<file path="config.mk">
export PLATFORM = ihp-sg13g2
export DESIGN_NAME = video_rgb2gray_ctrl
export DESIGN_NICKNAME = d
export VERILOG_FILES = /design/src/rtl/video_rgb2gray_ctrl.sv
export SDC_FILE = /design/constraint.sdc
export NUM_CORES = 1
export LEC_CHECK = 0
export BUFFER_PORTS_ARGS = -buffer_cell sg13g2_buf_2
export CELL_PAD_IN_SITES_DETAIL_PLACEMENT = 0
export CELL_PAD_IN_SITES_GLOBAL_PLACEMENT = 2
export CORE_MARGIN = 25
export CORE_UTILIZATION = 30
export CTS_BUF_LIST = sg13g2_buf_4 sg13g2_buf_8
export CTS_CLUSTER_SIZE = 7
export DETAILED_ROUTE_END_ITERATION = 16
export PLACE_DENSITY = 0.61
export SLEW_MARGIN = 30
export SYNTH_ARGS = -nofsm -noshare
export SYNTH_HDL_FRONTEND = slang
export SYNTH_SLANG_ARGS = --single-unit
</file>
<file path="constraint.sdc">
create_clock -name clk -period 2.8 [get_ports clk]
set_input_delay 0.7 -clock clk [delete_from_list [all_inputs] [get_ports clk]]
set_output_delay 0.7 -clock clk [all_outputs]
set_load 0.02 [all_outputs]
</file>
<file path="src/rtl/video_rgb2gray_ctrl.sv">
// Valid/ready stream controller around a fixed-latency, non-stallable RGB->gray datapath.
// Define VIDEO_RGB2GRAY_CTRL_STAT_EN to add frame and stall statistics outputs.

module video_rgb2gray_ctrl #(
    parameter int RSIZE      = 4,
    parameter int GSIZE      = 4,
    parameter int BSIZE      = 4,
    parameter int RGB_SIZE   = RSIZE + GSIZE + BSIZE,
    parameter int DP_LAT     = 2,
    parameter int FIFO_DEPTH = 4
) (
    input  logic                clk,
    input  logic                rst,
    input  logic                cfg_gray_en,
    input  logic                src_vld,
    input  logic                src_sof,
    input  logic [RGB_SIZE-1:0] src_rgb,
    output logic                src_rdy,
    output logic [RGB_SIZE-1:0] dp_src_rgb,
    input  logic [RGB_SIZE-1:0] dp_snk_rgb,
    output logic                snk_vld,
    output logic                snk_sof,
    output logic [RGB_SIZE-1:0] snk_rgb,
    input  logic                snk_rdy,
    output logic                mode_gray
`ifdef VIDEO_RGB2GRAY_CTRL_STAT_EN
    ,
    output logic [15:0]         stat_frame_cnt,
    output logic [15:0]         stat_stall_cnt
`endif
);

    localparam int AW   = $clog2(FIFO_DEPTH);
    localparam int CNTW = AW + 1;
    localparam int CW   = $clog2(FIFO_DEPTH + DP_LAT + 1) + 1;

    logic                w_accept;
    logic                w_pix_gray;
    logic                w_push;
    logic                w_pop;
    logic [RGB_SIZE-1:0] w_push_rgb;
    logic [CW-1:0]       w_inflight;
    logic [CW-1:0]       w_credit;

    logic                r_mode_gray;
    logic                r_pipe_vld  [DP_LAT];
    logic                r_pipe_sof  [DP_LAT];
    logic                r_pipe_gray [DP_LAT];
    logic [RGB_SIZE-1:0] r_pipe_rgb  [DP_LAT];

    logic [RGB_SIZE-1:0] r_mem_rgb [FIFO_DEPTH];
    logic                r_mem_sof [FIFO_DEPTH];
    logic [AW-1:0]       r_wr_ptr;
    logic [AW-1:0]       r_rd_ptr;
    logic [CNTW-1:0]     r_count;

    // Credits cover both buffered and in-flight pixels, so every pipeline exit has a free slot.
    always_comb begin
        w_inflight = '0;
        for (int i = 0; i < DP_LAT; i++) begin
            w_inflight = w_inflight + CW'(r_pipe_vld[i]);
        end
    end

    assign w_credit   = CW'(r_count) + w_inflight;
    assign src_rdy    = !rst && (w_credit < CW'(FIFO_DEPTH));
    assign w_accept   = src_vld && src_rdy;
    assign dp_src_rgb = src_rgb;
    assign w_pix_gray = src_sof ? cfg_gray_en : r_mode_gray;
    assign mode_gray  = r_mode_gray;

    always_ff @(posedge clk or posedge rst) begin
        if (rst) begin
            r_mode_gray <= 1'b0;
        end else if (w_accept && src_sof) begin
            r_mode_gray <= cfg_gray_en;
        end
    end

    // Side pipeline mirrors the datapath latency; it never stalls.
    always_ff @(posedge clk or posedge rst) begin
        if (rst) begin
            for (int i = 0; i < DP_LAT; i++) begin
                r_pipe_vld[i]  <= 1'b0;
                r_pipe_sof[i]  <= 1'b0;
                r_pipe_gray[i] <= 1'b0;
                r_pipe_rgb[i]  <= '0;
            end
        end else begin
            r_pipe_vld[0]  <= w_accept;
            r_pipe_sof[0]  <= src_sof;
            r_pipe_gray[0] <= w_pix_gray;
            r_pipe_rgb[0]  <= src_rgb;
            for (int i = 1; i < DP_LAT; i++) begin
                r_pipe_vld[i]  <= r_pipe_vld[i-1];
                r_pipe_sof[i]  <= r_pipe_sof[i-1];
                r_pipe_gray[i] <= r_pipe_gray[i-1];
                r_pipe_rgb[i]  <= r_pipe_rgb[i-1];
            end
        end
    end

    assign w_push     = r_pipe_vld[DP_LAT-1];
    assign w_push_rgb = r_pipe_gray[DP_LAT-1] ? dp_snk_rgb : r_pipe_rgb[DP_LAT-1];
    assign w_pop      = snk_vld && snk_rdy;

    always_ff @(posedge clk) begin
        if (w_push) begin
            r_mem_rgb[r_wr_ptr] <= w_push_rgb;
            r_mem_sof[r_wr_ptr] <= r_pipe_sof[DP_LAT-1];
        end
    end

    always_ff @(posedge clk or posedge rst) begin
        if (rst) begin
            r_wr_ptr <= '0;
            r_rd_ptr <= '0;
            r_count  <= '0;
        end else begin
            if (w_push) begin
                r_wr_ptr <= r_wr_ptr + AW'(1);
            end
            if (w_pop) begin
                r_rd_ptr <= r_rd_ptr + AW'(1);
            end
            r_count <= r_count + CNTW'(w_push) - CNTW'(w_pop);
        end
    end

    // Gate the head entry so stale storage never shows while the FIFO is empty.
    assign snk_vld = (r_count != '0);
    assign snk_sof = snk_vld & r_mem_sof[r_rd_ptr];
    assign snk_rgb = snk_vld ? r_mem_rgb[r_rd_ptr] : '0;

`ifdef VIDEO_RGB2GRAY_CTRL_STAT_EN
    logic [15:0] r_frame_cnt;
    logic [15:0] r_stall_cnt;

    always_ff @(posedge clk or posedge rst) begin
        if (rst) begin
            r_frame_cnt <= '0;
            r_stall_cnt <= '0;
        end else begin
            if (w_accept && src_sof) begin
                r_frame_cnt <= r_frame_cnt + 16'd1;
            end
            if (src_vld && !src_rdy && (r_stall_cnt != 16'hFFFF)) begin
                r_stall_cnt <= r_stall_cnt + 16'd1;
            end
        end
    end

    assign stat_frame_cnt = r_frame_cnt;
    assign stat_stall_cnt = r_stall_cnt;
`endif

endmodule
</file>
# [Word-level counts from Yosys, hierarchy flattened]
# Memories as Yosys holds them, arrays and structs flattened.
# Index checks and enable logic that the tools add are counted.
[classes] reduce_logical=6 add_sub_neg=6 mux=5 bitwise_logic=1 n_lt_le_gt_ge=1
[ops] cell="12-bit two-way mux" n=2
[ops] cell="2-bit by 1-bit adder with 2-bit output, second input constant" n=2
[ops] cell="3-bit by 2-bit adder with 4-bit output" n=1
[ops] cell="1-bit logical AND" n=4
[ops] cell="4-bit by 3-bit < comparator with 1-bit output, second input constant" n=1
[ops] cell="3-bit by 1-bit adder with 3-bit output" n=1
[ops] cell="1-bit two-way mux" n=3
[ops] cell="3-bit nonzero test" n=1
[ops] cell="3-bit by 1-bit subtractor with 3-bit output" n=1
[ops] cell="1-bit by 1-bit adder with 2-bit output" n=1
[ops] cell="1-bit bitwise AND" n=1
[ops] cell="1-bit logical NOT" n=1
[totals] reg_bits=38 word_cells=33 n_memories=2 ramBits=52 out_inout_bits=28
[memory_table] memory="r_mem_rgb" words=4 word_bits=12 read_ports=1 rd_clocked_by_memory_dff=0 write_ports=1 line_no="51" source="logic [RGB_SIZE-1:0] r_mem_rgb [FIFO_DEPTH];"
[memory_table] memory="r_mem_sof" words=4 word_bits=1 read_ports=1 rd_clocked_by_memory_dff=0 write_ports=1 line_no="52" source="logic r_mem_sof [FIFO_DEPTH];"

# [Logic depth before layout (Yosys ltp)]
# Gate-level depths: netlist of run 1.
[logic_depth] depth_word=6 mapped_depth=6 mapped_depth_nobuf=4

# [Least setup slack after synthesis of run 1]
# OpenSTA, ideal clock, no wires.
[synth_path] path_type="input port to output port" from="in rst" to="out src_rdy" cell_stages=2 slack_ps=1040 t_arrival_ps=1060 path_cell_list="or2_2 a221oi_1"
[synth_via] elab_chain_cells=2
[synth_rtl] item="start: declaration" line_no="13" source="input logic rst,"
[synth_rtl] item="1-bit logical NOT (no line)"
[synth_rtl] item="1-bit logical AND" line_no="66" source="assign src_rdy = !rst && (w_credit < CW'(FIFO_DEPTH));"
[synth_rtl] item="end: declaration" line_no="18" source="output logic src_rdy,"
# No other way between the ends.

# [Worst setup path after layout of run 1]
[layout_path] from="reg r_rd_ptr[0]" to="out snk_rgb[7]"
[layout_via] elab_chain_cells=2
[layout_rtl] item="start: declaration" line_no="54" source="logic [AW-1:0] r_rd_ptr;"
[layout_rtl] item="start signal: assignment" line_no="124" source="r_rd_ptr <= r_rd_ptr + AW'(1);"
[layout_rtl] item="memory 4 x 12 bit"
[layout_rtl] item="12-bit two-way mux" line_no="133" source="assign snk_rgb = snk_vld ? r_mem_rgb[r_rd_ptr] : '0;"
[layout_rtl] item="end: declaration" line_no="23" source="output logic [RGB_SIZE-1:0] snk_rgb,"
# No other way between the ends.

==> results of run 1 <==
[synthesized netlist by cell type (all sizes together)]
cell type / count / area share
a21oi: 40 / 0.053
a221oi: 1 / 0.0021
and2: 16 / 0.021
and4: 1 / 0.0024
buf: 32 / 0.043
dfrbpq: 90 / 0.65
inv: 2 / 0.0016
mux2: 6 / 0.016
mux4: 13 / 0.073
nand2: 28 / 0.030
nand2b: 1 / 0.0013
nand3: 5 / 0.0067
nand3b: 1 / 0.0019
nor2: 25 / 0.027
nor2b: 14 / 0.019
nor3: 2 / 0.0037
o21ai: 24 / 0.032
or2: 2 / 0.0032
or3: 1 / 0.0019
tiehi: 1 / 0.0011
xnor2: 4 / 0.0085
xor2: 1 / 0.0021
[per-layer routing]
layer   track usage  up-vias  wire, um
Metal5            0        -         0
Metal4            0        0        33
Metal3       0.0755        9      5770
Metal1            -     1320         -
Metal2       0.0981     1024      6010
[final cells by class]
type                    count  area (um2)  area share
multi-input cells         185        2080       0.259
clock inverters             6        32.7     0.00408
tie cells                  52         377      0.0471
clock buffers              17         401      0.0501
flip-flops and latches     90        4410       0.551
inverters                   2        10.9     0.00136
repair buffers             82         700      0.0875
[final timing paths]
kind | endpoint | slack [ns] | cells past startpoint
max in group asynchronous | r_pipe_rgb[15]$_DFF_PP0_ | 1.54 | 4
setup / recovery | snk_rgb[7] | 0.71 | 4
hold reg to reg | r_pipe_gray[0]$_DFF_PP0_ | 0.19 | 0
setup reg to reg | r_mem_rgb[3][4]$_DFFE_PP_ | 1.43 | 6
min in group asynchronous | r_pipe_rgb[23]$_DFF_PP0_ | 0.78 | 2
hold / removal | r_pipe_gray[0]$_DFF_PP0_ | 0.19 | 0
[where the power goes]
group	switching, mW	internal [mW]
clock network	0.319	0.448
logic	0.489	0.529
registers	0.188	2.28
total	0.996	3.26
[critical path: cells and delay by family (launching register included)]
| kind | cells | cell delay (ns) |
|---|---|---|
| buf+inv | 2 | 0.41 |
| simple gates | 1 | 0.08 |
| mux | 1 | 0.29 |
| flops | 1 | 0.38 |
[per-stage QoR]
stage | util | hold WS, ns
5_1_grt | 0.363 | 0.196
2_1_floorplan | - | 0.184
4_1_cts | 0.363 | 0.193
3_3_place_gp | 0.343 | 0.184
3_5_place_dp | 0.343 | 0.184
6_report | 0.363 | 0.192
[sequential cells by signal, indices dropped and copies added (netlist names)]
name / flops
mode_gray: 1
r_count: 3
r_mem_rgb: 48
r_mem_sof: 4
r_pipe_gray: 2
r_pipe_rgb: 24
r_pipe_sof: 2
r_pipe_vld: 1
r_rd_ptr: 2
r_wr_ptr: 2
w_push: 1
[cell families (layout without fill, tap and decap cells)]
logic type      after synthesis  after routing
compound gates               65             65
xor+xnor                      5              5
buf+inv                      34            107
flops                        90             90
mux                          19             19
other cells                   1             52
simple gates                 96             96
==> parameters.txt, run 1 <==
Parameter                              Value

Synth
  Proportion of synthesized chip area in sequential cells    0.649
  Count of warnings emitted by yosys    1
  Syn Area/Cell    21.9 um2
  Synthesized netlist cell count    310
  Simple-Gate Fraction of Synth Area    0.118
  Multiplexer fraction of the synthesized cell area    0.0889
  Number of distinct library cells after synthesis    27
  Post-Syn Area    6790 um2
  Seq cells post-synth    90
  Fraction of the mapped netlist area in compound gates    0.0876
  Xor/xnor cell area share of the yosys netlist    0.0107
  Largest family of logic cells by synthesized area    simple AND/OR/NAND/NOR gates

Routing
  Number of DRC markers in iteration 0    90
  Detailed-route via count    2353
  Initial DRT Pass Iterations    4
  WL final    11.8 mm
  Routed via count divided by cell count    5.42
  Routed len/inst    27.2 um
  Drc violations    0
  ANT nets after route    0

Floorplan
  Core area    22100 um2
  Height of the chip    200 um
  Number of top-level pins    58
  Starting utilization of the core area    0.308
  Die outline width    200 um
  DIE AREA    40200 um2
  Number of tap instances    0
  Number of cell rows    39

Setup path
  Launch instance of the worst register-to-register path    w_push$_DFF_PP0_
  CP endpoint kind    output pin
  Cell occurring most often along the worst timing path    sg13g2_buf_2
  Launching instance or port of the critical path    r_rd_ptr[0]$_DFFE_PP0P_
  Worst-path cell chain    buf_2 > mux4_1 > and2_1 > buf_2
  Worst Path Required    2.10 ns
  CP peak stage delay    0.38 ns
  Classification of the worst setup path    reg -> out
  Critical Path Start Type    register
  Worst-path fanout max    8
  Library cell contributing the largest single delay on the critical path    sg13g2_dfrbpq_1
  Crit path arrival time    1.39 ns

STA
  Fin crit share    0.747
  Final critical delay including setup and external delays    2.09 ns
  Worst clock skew on the final layout    0.00462 ns
  Setup TNS    0 ns
  Hold violation total from the final report    0
  Pins over their fanout limit    1
  Max-slew violation total from the final report    0
  Worst slew margin    0.854
  Post-layout worst setup margin    0.708 ns
  Final-report setup violation count    0
  Maximum clock frequency    0.478 GHz
  Setup repair after global routing missed its margin    no
  Transition at the pin with the smallest max-transition slack    0.365 ns

Cells and area
  Area growth from synthesis to final layout    17.9%
  Number of diodes    0
  Count of non-filler cells in the finished layout    434
  Filler Cells Inserted    1396
  Fraction of layout instances using a drive strength above 1    0.184
  Post-route cell area    8010 um2
  Highest-count cells in the layout ignoring fill and taps    90 x sg13g2_dfrbpq_1, 58 x sg13g2_buf_2, 52 x sg13g2_tiehi
  Most common cell after layout, fill and taps aside    sg13g2_dfrbpq_1
  Final-stage net count    460

Placed design
  Post-placement cell area    7570 um2
  Post-detailed-placement half-perimeter wirelength    9.02 mm
  Worst slack, placed    0.853 ns
  Placed insts    411
  Routability congestion estimate    0.531
  Number of buffers inserted by port buffering    57

Job
  Max Cap Viol    0

Clock network
  TritonCTS clock tree    done
  Root buffer cell    sg13g2_buf_8
  Count of H-tree levels built during CTS    4
  Number of buffers inserted during clock tree synthesis    17
  Clock Sinks    90
  PostCTS Resize Cnt    0
  Maximum count of clock buffers along a single path    2
  Worst-skew pair later-pin latency    0.23 ns
  CTS clock-pin slew for the worst setup and hold paths    0.03 ns
  Post-CTS Setup Bufs    0
  Hold-fix buffer count after cts    0

Power and ir drop
  Leak    920 nW
  Overall power consumption    4.26 mW
  Total power divided by cell area    532 nW/um2
  Maximum resistive drop on vdd    19.2 mV

Min path
  Type of the worst min-delay path    reg -> reg
  Worst Hold Launch    r_pipe_gray[1]$_DFF_PP0_

Global route
  Via count of the first global-routing pass    2678
  Largest net degree at the start of global routing    17
  Combined global-route utilization of all metal layers    0.0429
  Antenna violations before repair    0
  Aggregate global routing overflow    0
  Wire length of the first global-routing pass    18.3 mm

Status
  Violations in the final reports    max-fanout violations
  Status    finished with violations
Power figures use the tool's default switching activity.
==> run 2: changes to the inputs <==
==> constraint.sdc (replaced) <==
create_clock -name clk -period 2.02 [get_ports clk]
set_input_delay 0.505 -clock clk [delete_from_list [all_inputs] [get_ports clk]]
set_output_delay 0.505 -clock clk [all_outputs]
set_load 0.02 [all_outputs]
==> parameters.txt, run 2 (synthesis results as in run 1) <==
Parameter                              Value

Cells and area
  Area growth from synthesis to final layout    18.6% (was 17.9%)
  Number of diodes    0 (unchanged)
  Fraction of layout instances using a drive strength above 1    0.190 (was 0.184)
  Highest-count cells in the layout ignoring fill and taps    90 x sg13g2_dfrbpq_1, 59 x sg13g2_buf_2, 52 x sg13g2_tiehi (was 90 x sg13g2_dfrbpq_1, 58 x sg13g2_buf_2, 52 x sg13g2_tiehi)
  Most flops, register    r_mem_rgb (unchanged)
  Max FFs per register    48 (unchanged)
  Most common cell after layout, fill and taps aside    sg13g2_dfrbpq_1 (unchanged)
  Final-stage net count    463 (was 460)
  Top Registers    r_mem_rgb (48), r_pipe_rgb (24), r_mem_sof (4) (unchanged)

Power and ir drop
  Net load switching power    1.38 mW (was 0.996 mW)
  Int Power    4.54 mW (was 3.26 mW)
  Part of the total power dissipated in combinational logic    0.244 (was 0.239)
  Maximum resistive drop on vdd    5.54 mV (was 19.2 mV)
  Total power divided by cell area    735 nW/um2 (was 532 nW/um2)
  Leak    920 nW (about the same)
  Part of the power in the clock network    0.180 (about the same)
  Share of total power in sequential cells    0.576 (was 0.580)
  Net switching share of the total power    0.234 (about the same)

Global route
  Via count of the first global-routing pass    2591 (was 2678)
  Aggregate global routing overflow    0 (unchanged)
  Antenna violations before repair    0 (unchanged)
  Wire length of the first global-routing pass    17.8 mm (was 18.3 mm)
  Combined global-route utilization of all metal layers    0.0417 (was 0.0429)
  Largest net degree at the start of global routing    17 (unchanged)

Routing
  Number of DRC markers in iteration 0    69 (was 90)
  WL final    11.7 mm (was 11.8 mm)
  Metal3 wire length    5.73 mm (was 5.77 mm)
  ANT nets after route    0 (unchanged)
  Routed via count divided by cell count    5.31 (was 5.42)
  Initial DRT Pass Iterations    4 (unchanged)
  Detailed-route via count    2322 (was 2353)
  Routed wl Metal4    1 um (was 33 um)
  Metal2 routed wirelength after detailed routing    6.00 mm (was 6.01 mm)
  Drc violations    0 (unchanged)
  Routed len/inst    26.8 um (was 27.2 um)

Clock network
  Count of H-tree levels built during CTS    4 (unchanged)
  PostCTS Resize Cnt    0 (unchanged)
  CTS clock-pin slew for the worst setup and hold paths    0.03 ns (about the same)
  Post-CTS Setup Bufs    0 (unchanged)
  Root buffer cell    sg13g2_buf_8 (unchanged)
  TritonCTS clock tree    done (unchanged)
  Hold-fix buffer count after cts    0 (unchanged)
  Worst-skew pair later-pin latency    0.23 ns (about the same)
  Maximum count of clock buffers along a single path    2 (unchanged)
  Number of buffers inserted during clock tree synthesis    17 (unchanged)
  Clock Sinks    90 (unchanged)

Floorplan
  Number of cell rows    39 (unchanged)
  Die outline width    200 um (unchanged)
  DIE AREA    40200 um2 (unchanged)
  Number of tap instances    0 (unchanged)
  Core area    22100 um2 (unchanged)
  Number of top-level pins    58 (unchanged)
  Height of the chip    200 um (unchanged)
  Starting utilization of the core area    0.308 (unchanged)

STA
  Hold violation total from the final report    0 (unchanged)
  Maximum clock frequency    0.588 GHz
  Setup TNS    0 ns (unchanged)
  Final critical delay including setup and external delays    1.70 ns
  Pins over their fanout limit    1 (unchanged)
  Max-slew violation total from the final report    0 (unchanged)
  Fin crit share    0.842
  Setup repair after global routing missed its margin    no (unchanged)
  Worst slew margin    0.882 (was 0.854)
  Worst Hold Slack    0.191 ns (was 0.192 ns)
  Final-report setup violation count    0 (unchanged)
  Transition at the pin with the smallest max-transition slack    0.296 ns (was 0.365 ns)
  Worst clock skew on the final layout    0.00269 ns (was 0.00462 ns)

Placed design
  Number of buffers inserted by port buffering    57 (unchanged)
  Post-detailed-placement half-perimeter wirelength    9.02 mm (about the same)
  Routability congestion estimate    0.531 (about the same)

Status
  Status    finished with violations (unchanged)
  Violations in the final reports    max-fanout violations (unchanged)

Min path
  Type of the worst min-delay path    reg -> reg (unchanged)

Setup path
  Worst-path fanout max    8 (unchanged)
  Worst setup slack for register-to-register paths    0.65 ns (was 1.43 ns)
  Worst Path Required    1.51 ns (was 2.10 ns)
  CP endpoint kind    output pin (unchanged)
  Crit path arrival time    1.20 ns (was 1.39 ns)
  Classification of the worst setup path    reg -> out (unchanged)
  Critical Path Start Type    register (unchanged)

Job
  Max Cap Viol    0 (unchanged)
==> run 2: cell types whose count changed in the layout (fill, tap and decap cells not counted), sizes merged <==
cell	change
buf	+3
==> run 2: power by group through the flow <==
| stage | clock, mW | combinational [mW] | sequential [mW] |
|---|---|---|---|
| 2_1_floorplan | 0 | 1.10 | 3.32 |
| 3_3_place_gp | 0 | 1.47 | 3.44 |
| 3_5_place_dp | 0 | 1.49 | 3.44 |
| 4_1_cts | 1.10 | 1.49 | 3.42 |
| 5_1_grt | 1.17 | 1.61 | 3.46 |
| 6_report | 1.07 | 1.44 | 3.41 |
==> run 2: area by class of cell <==
type                            instances  area, um2
Clock inverter                          6       32.7
Inverter                                2       10.9
Timing Repair Buffer                   85        748
Clock buffer                           17        401
Sequential cell                        90       4410
Fill cell                            1386      14000
Multi-Input combinational cell        185       2080
Tie cell                               52        377
==> run 2: per-layer routing <==
layer / track usage / up-vias / part of all wire
Metal2: 0.0949 / 991 / 0.51
Metal4: 0 / 0 / 0.000085
Metal5: 0 / - / 0
Metal3: 0.0737 / 2 / 0.49
Metal1: - / 1329 / -
==> run 2: critical path: stages, from the launching register on <==
cell	delay, ns
sg13g2_dfrbpq_1	0.35
sg13g2_buf_8	0.18
sg13g2_mux4_1	0.26
sg13g2_and2_1	0.09
sg13g2_buf_2	0.09
==> run 2: through the flow <==
| stage | cells | total power, mW | utilization | instance area, um2 | setup slack (ns) |
|---|---|---|---|---|---|
| global placement | 414 | 4.91 | 0.345 | 7620 | 0.508 |
| floorplan | 361 | 4.42 | - | 7160 | 0.646 |
| CTS | 437 | 6.02 | 0.365 | 8050 | 0.275 |
| detailed placement | 414 | 4.93 | 0.345 | 7620 | 0.501 |
| global route | 437 | 6.24 | 0.365 | 8050 | 0.238 |
| finish | 437 | 5.92 | 0.365 | 8050 | 0.318 |
==> run 2: worst paths after layout <==
kind,depth (start not counted),startpoint,to
worst max-delay path,4,r_rd_ptr[0]$_DFFE_PP0P_,snk_rgb[2]
worst min-delay path,0,r_pipe_rgb[17]$_DFF_PP0_,r_pipe_rgb[5]$_DFF_PP0_
worst max register to register,7,w_push$_DFF_PP0_,r_mem_rgb[0][3]$_DFFE_PP_
worst min register to register,0,r_pipe_rgb[17]$_DFF_PP0_,r_pipe_rgb[5]$_DFF_PP0_
max in group asynchronous,4,rst,r_pipe_rgb[15]$_DFF_PP0_
min in group asynchronous,2,rst,r_pipe_gray[0]$_DFF_PP0_
==> run 3: changes to the inputs <==
==> constraint.sdc (replaced) <==
create_clock -name clk -period 1.6 [get_ports clk]
set_input_delay 0.4 -clock clk [delete_from_list [all_inputs] [get_ports clk]]
set_output_delay 0.4 -clock clk [all_outputs]
set_load 0.02 [all_outputs]
==> parameters.txt, run 3 (synthesis results as in run 1) <==
Parameter                              Value

Status
  Status    finished with violations (unchanged)
  Violations in the final reports    max-fanout violations (unchanged)

Cells and area
  Area growth from synthesis to final layout    20.1% (was 18.6%)
  Highest-count cells in the layout ignoring fill and taps    90 x sg13g2_dfrbpq_1, 65 x sg13g2_buf_2, 52 x sg13g2_tiehi (was 90 x sg13g2_dfrbpq_1, 59 x sg13g2_buf_2, 52 x sg13g2_tiehi)
  Max FFs per register    48 (unchanged)
  Fraction of layout instances using a drive strength above 1    0.213 (was 0.190)
  Filler Cells Inserted    1375 (was 1386)
  Final-stage net count    467 (was 463)
  Count of non-filler cells in the finished layout    441 (was 437)
  Most common cell after layout, fill and taps aside    sg13g2_dfrbpq_1 (unchanged)
  Top Registers    r_mem_rgb (48), r_pipe_rgb (24), r_mem_sof (4) (unchanged)
  Post-route cell area    8160 um2 (was 8050 um2)
  Number of diodes    0 (unchanged)
  Most flops, register    r_mem_rgb (unchanged)

Clock network
  Clock Sinks    90 (unchanged)
  Root buffer cell    sg13g2_buf_8 (unchanged)
  TritonCTS clock tree    done (unchanged)
  Count of H-tree levels built during CTS    4 (unchanged)
  Number of buffers inserted during clock tree synthesis    17 (unchanged)
  Worst-skew pair later-pin latency    0.23 ns (about the same)
  CTS clock-pin slew for the worst setup and hold paths    0.03 ns (about the same)
  Maximum count of clock buffers along a single path    2 (unchanged)

Routing
  Drc violations    0 (unchanged)
  Detailed-route via count    2367 (was 2322)
  Routed len/inst    25.7 um (was 26.8 um)
  Routed via count divided by cell count    5.37 (was 5.31)
  Number of DRC markers in iteration 0    105 (was 69)
  ANT nets after route    0 (unchanged)
  WL final    11.3 mm (was 11.7 mm)
  Initial DRT Pass Iterations    4 (unchanged)

Global route
  Antenna violations before repair    0 (unchanged)
  Aggregate global routing overflow    0 (unchanged)
  Via count of the first global-routing pass    2544 (was 2591)
  Combined global-route utilization of all metal layers    0.0402 (was 0.0417)
  Largest net degree at the start of global routing    17 (unchanged)
  Wire length of the first global-routing pass    17.2 mm (was 17.8 mm)

Placed design
  Post-detailed-placement half-perimeter wirelength    8.81 mm (was 9.02 mm)
  Routability congestion estimate    0.532 (was 0.531)
  Number of buffers inserted by port buffering    57 (unchanged)
  Worst slack, placed    0.289 ns (was 0.501 ns)
  Post-placement cell area    7720 um2 (was 7620 um2)
  Placed insts    418 (was 414)

Floorplan
  Die outline width    200 um (unchanged)
  Number of top-level pins    58 (unchanged)
  Height of the chip    200 um (unchanged)
  Number of tap instances    0 (unchanged)
  Starting utilization of the core area    0.308 (unchanged)
  DIE AREA    40200 um2 (unchanged)
  Core area    22100 um2 (unchanged)
  Number of cell rows    39 (unchanged)

Power and ir drop
  Net switching share of the total power    0.229 (was 0.234)
  Net load switching power    1.72 mW (was 1.38 mW)
  Part of the total power dissipated in combinational logic    0.251 (was 0.244)
  Int Power    5.78 mW (was 4.54 mW)
  Maximum resistive drop on vdd    5.94 mV (was 5.54 mV)
  Leak    918 nW (was 920 nW)
  Part of the power in the clock network    0.179 (was 0.180)
  Total power divided by cell area    919 nW/um2 (was 735 nW/um2)
  Share of total power in sequential cells    0.570 (was 0.576)

Setup path
  Worst-case reg-to-reg path depth    6 (was 7)
  Library cell contributing the largest single delay on the critical path    sg13g2_mux4_1 (was sg13g2_dfrbpq_1)
  Crit path arrival time    1.10 ns (was 1.20 ns)
  Cell occurring most often along the worst timing path    sg13g2_buf_2
  Worst-path fanout max    8 (unchanged)
  CP endpoint kind    output pin (unchanged)
  Worst Path Required    1.20 ns (was 1.51 ns)
  Worst-path cell chain    buf_2 > buf_8 > mux4_1 > and2_1 > buf_2 (was buf_8 > mux4_1 > and2_1 > buf_2)
  Critical Path Start Type    register (unchanged)
  Worst setup slack for register-to-register paths    0.53 ns (was 0.65 ns)
  Classification of the worst setup path    reg -> out (unchanged)
  CP peak stage delay    0.24 ns (was 0.35 ns)
  Launch instance of the worst register-to-register path    w_push$_DFF_PP0_ (unchanged)
  Reg-to-reg endpoint    r_mem_rgb[0][7]$_DFFE_PP_ (was r_mem_rgb[0][3]$_DFFE_PP_)

STA
  Maximum clock frequency    0.668 GHz
  Setup TNS    0 ns (unchanged)
  Pins over their fanout limit    1 (unchanged)
  Hold violation total from the final report    0 (unchanged)
  Final critical delay including setup and external delays    1.50 ns
  Setup repair after global routing missed its margin    no (unchanged)
  Final-report setup violation count    0 (unchanged)
  Worst slew margin    0.887 (was 0.882)
  Fin crit share    0.936
  Max-slew violation total from the final report    0 (unchanged)
  Post-layout worst setup margin    0.102 ns (was 0.318 ns)
  Transition at the pin with the smallest max-transition slack    0.283 ns (was 0.296 ns)
  Worst clock skew on the final layout    0.00741 ns (was 0.00269 ns)

Min path
  Worst Hold Launch    r_pipe_rgb[22]$_DFF_PP0_ (was r_pipe_rgb[17]$_DFF_PP0_)
  Sink of the worst hold path    r_pipe_rgb[10]$_DFF_PP0_ (was r_pipe_rgb[5]$_DFF_PP0_)
  Type of the worst min-delay path    reg -> reg (unchanged)
  Hold Path Cell Cnt    0 (unchanged)

Job
  Max Cap Viol    0 (unchanged)
-- run 3: power by group through the flow --
stage	clock network [mW]	registers [mW]	logic (mW)
2_1_floorplan	0	4.19	1.39
3_3_place_gp	0	4.31	1.92
3_5_place_dp	0	4.31	1.93
4_1_cts	1.40	4.29	1.94
5_1_grt	1.48	4.34	2.10
6_report	1.34	4.27	1.88
-- run 3: per-stage QoR --
step	hold WS, ns	util	power, mW
4_1_cts	0.191	0.369	7.63
2_1_floorplan	0.184	-	5.58
5_1_grt	0.185	0.369	7.93
6_report	0.190	0.369	7.49
3_5_place_dp	0.184	0.350	6.25
3_3_place_gp	0.184	0.350	6.23
-- run 3: timing repair --
action | 4_1_cts | 5_1_grt
endpoints found under the hold margin | 0 | 0
resized for setup | 0 | 1
setup buffers | 0 | 0
hold buffers | 0 | 0
endpoints found under the setup margin | 0 | 7
-- run 3: metal layers --
metal   track usage  vias to the layer above  part of all wire  wire [um]
Metal1            -                     1336                 -          -
Metal2       0.0901                     1025              0.50       5710
Metal3       0.0722                        6              0.49       5600
Metal4            0                        0            0.0035         40
Metal5            0                        -                 0          0
-- run 3: cell type report --
type	count	area, um2	share of cell area
tie cells	52	377	0.0463
clock buffers	17	401	0.0492
inverters	2	10.9	0.00133
clock inverters	6	32.7	0.00400
flip-flops and latches	90	4410	0.540
multi-input cells	185	2080	0.254
repair buffers	89	851	0.104
-- run 3: critical path: cells and delay by family (launching register included) --
kind	cells	cell delay, ns
buffers and inverters	3	0.35
muxes	1	0.24
DFF	1	0.18
and+or+nand+nor	1	0.08
-- run 3: worst max-delay path by stage --
stage                            start                     to  slack, ns  depth (start not counted)
5_1_grt        r_rd_ptr[0]$_DFFE_PP0P_             snk_rgb[7]       0.01                          5
6_report       r_rd_ptr[0]$_DFFE_PP0P_             snk_rgb[7]       0.10                          5
3_3_place_gp                       rst                src_rdy       0.30                          4
3_5_place_dp                       rst                src_rdy       0.29                          4
4_1_cts        r_rd_ptr[0]$_DFFE_PP0P_             snk_rgb[7]       0.07                          5
2_1_floorplan                      rst  mode_gray$_DFFE_PP0P_       0.33                          1
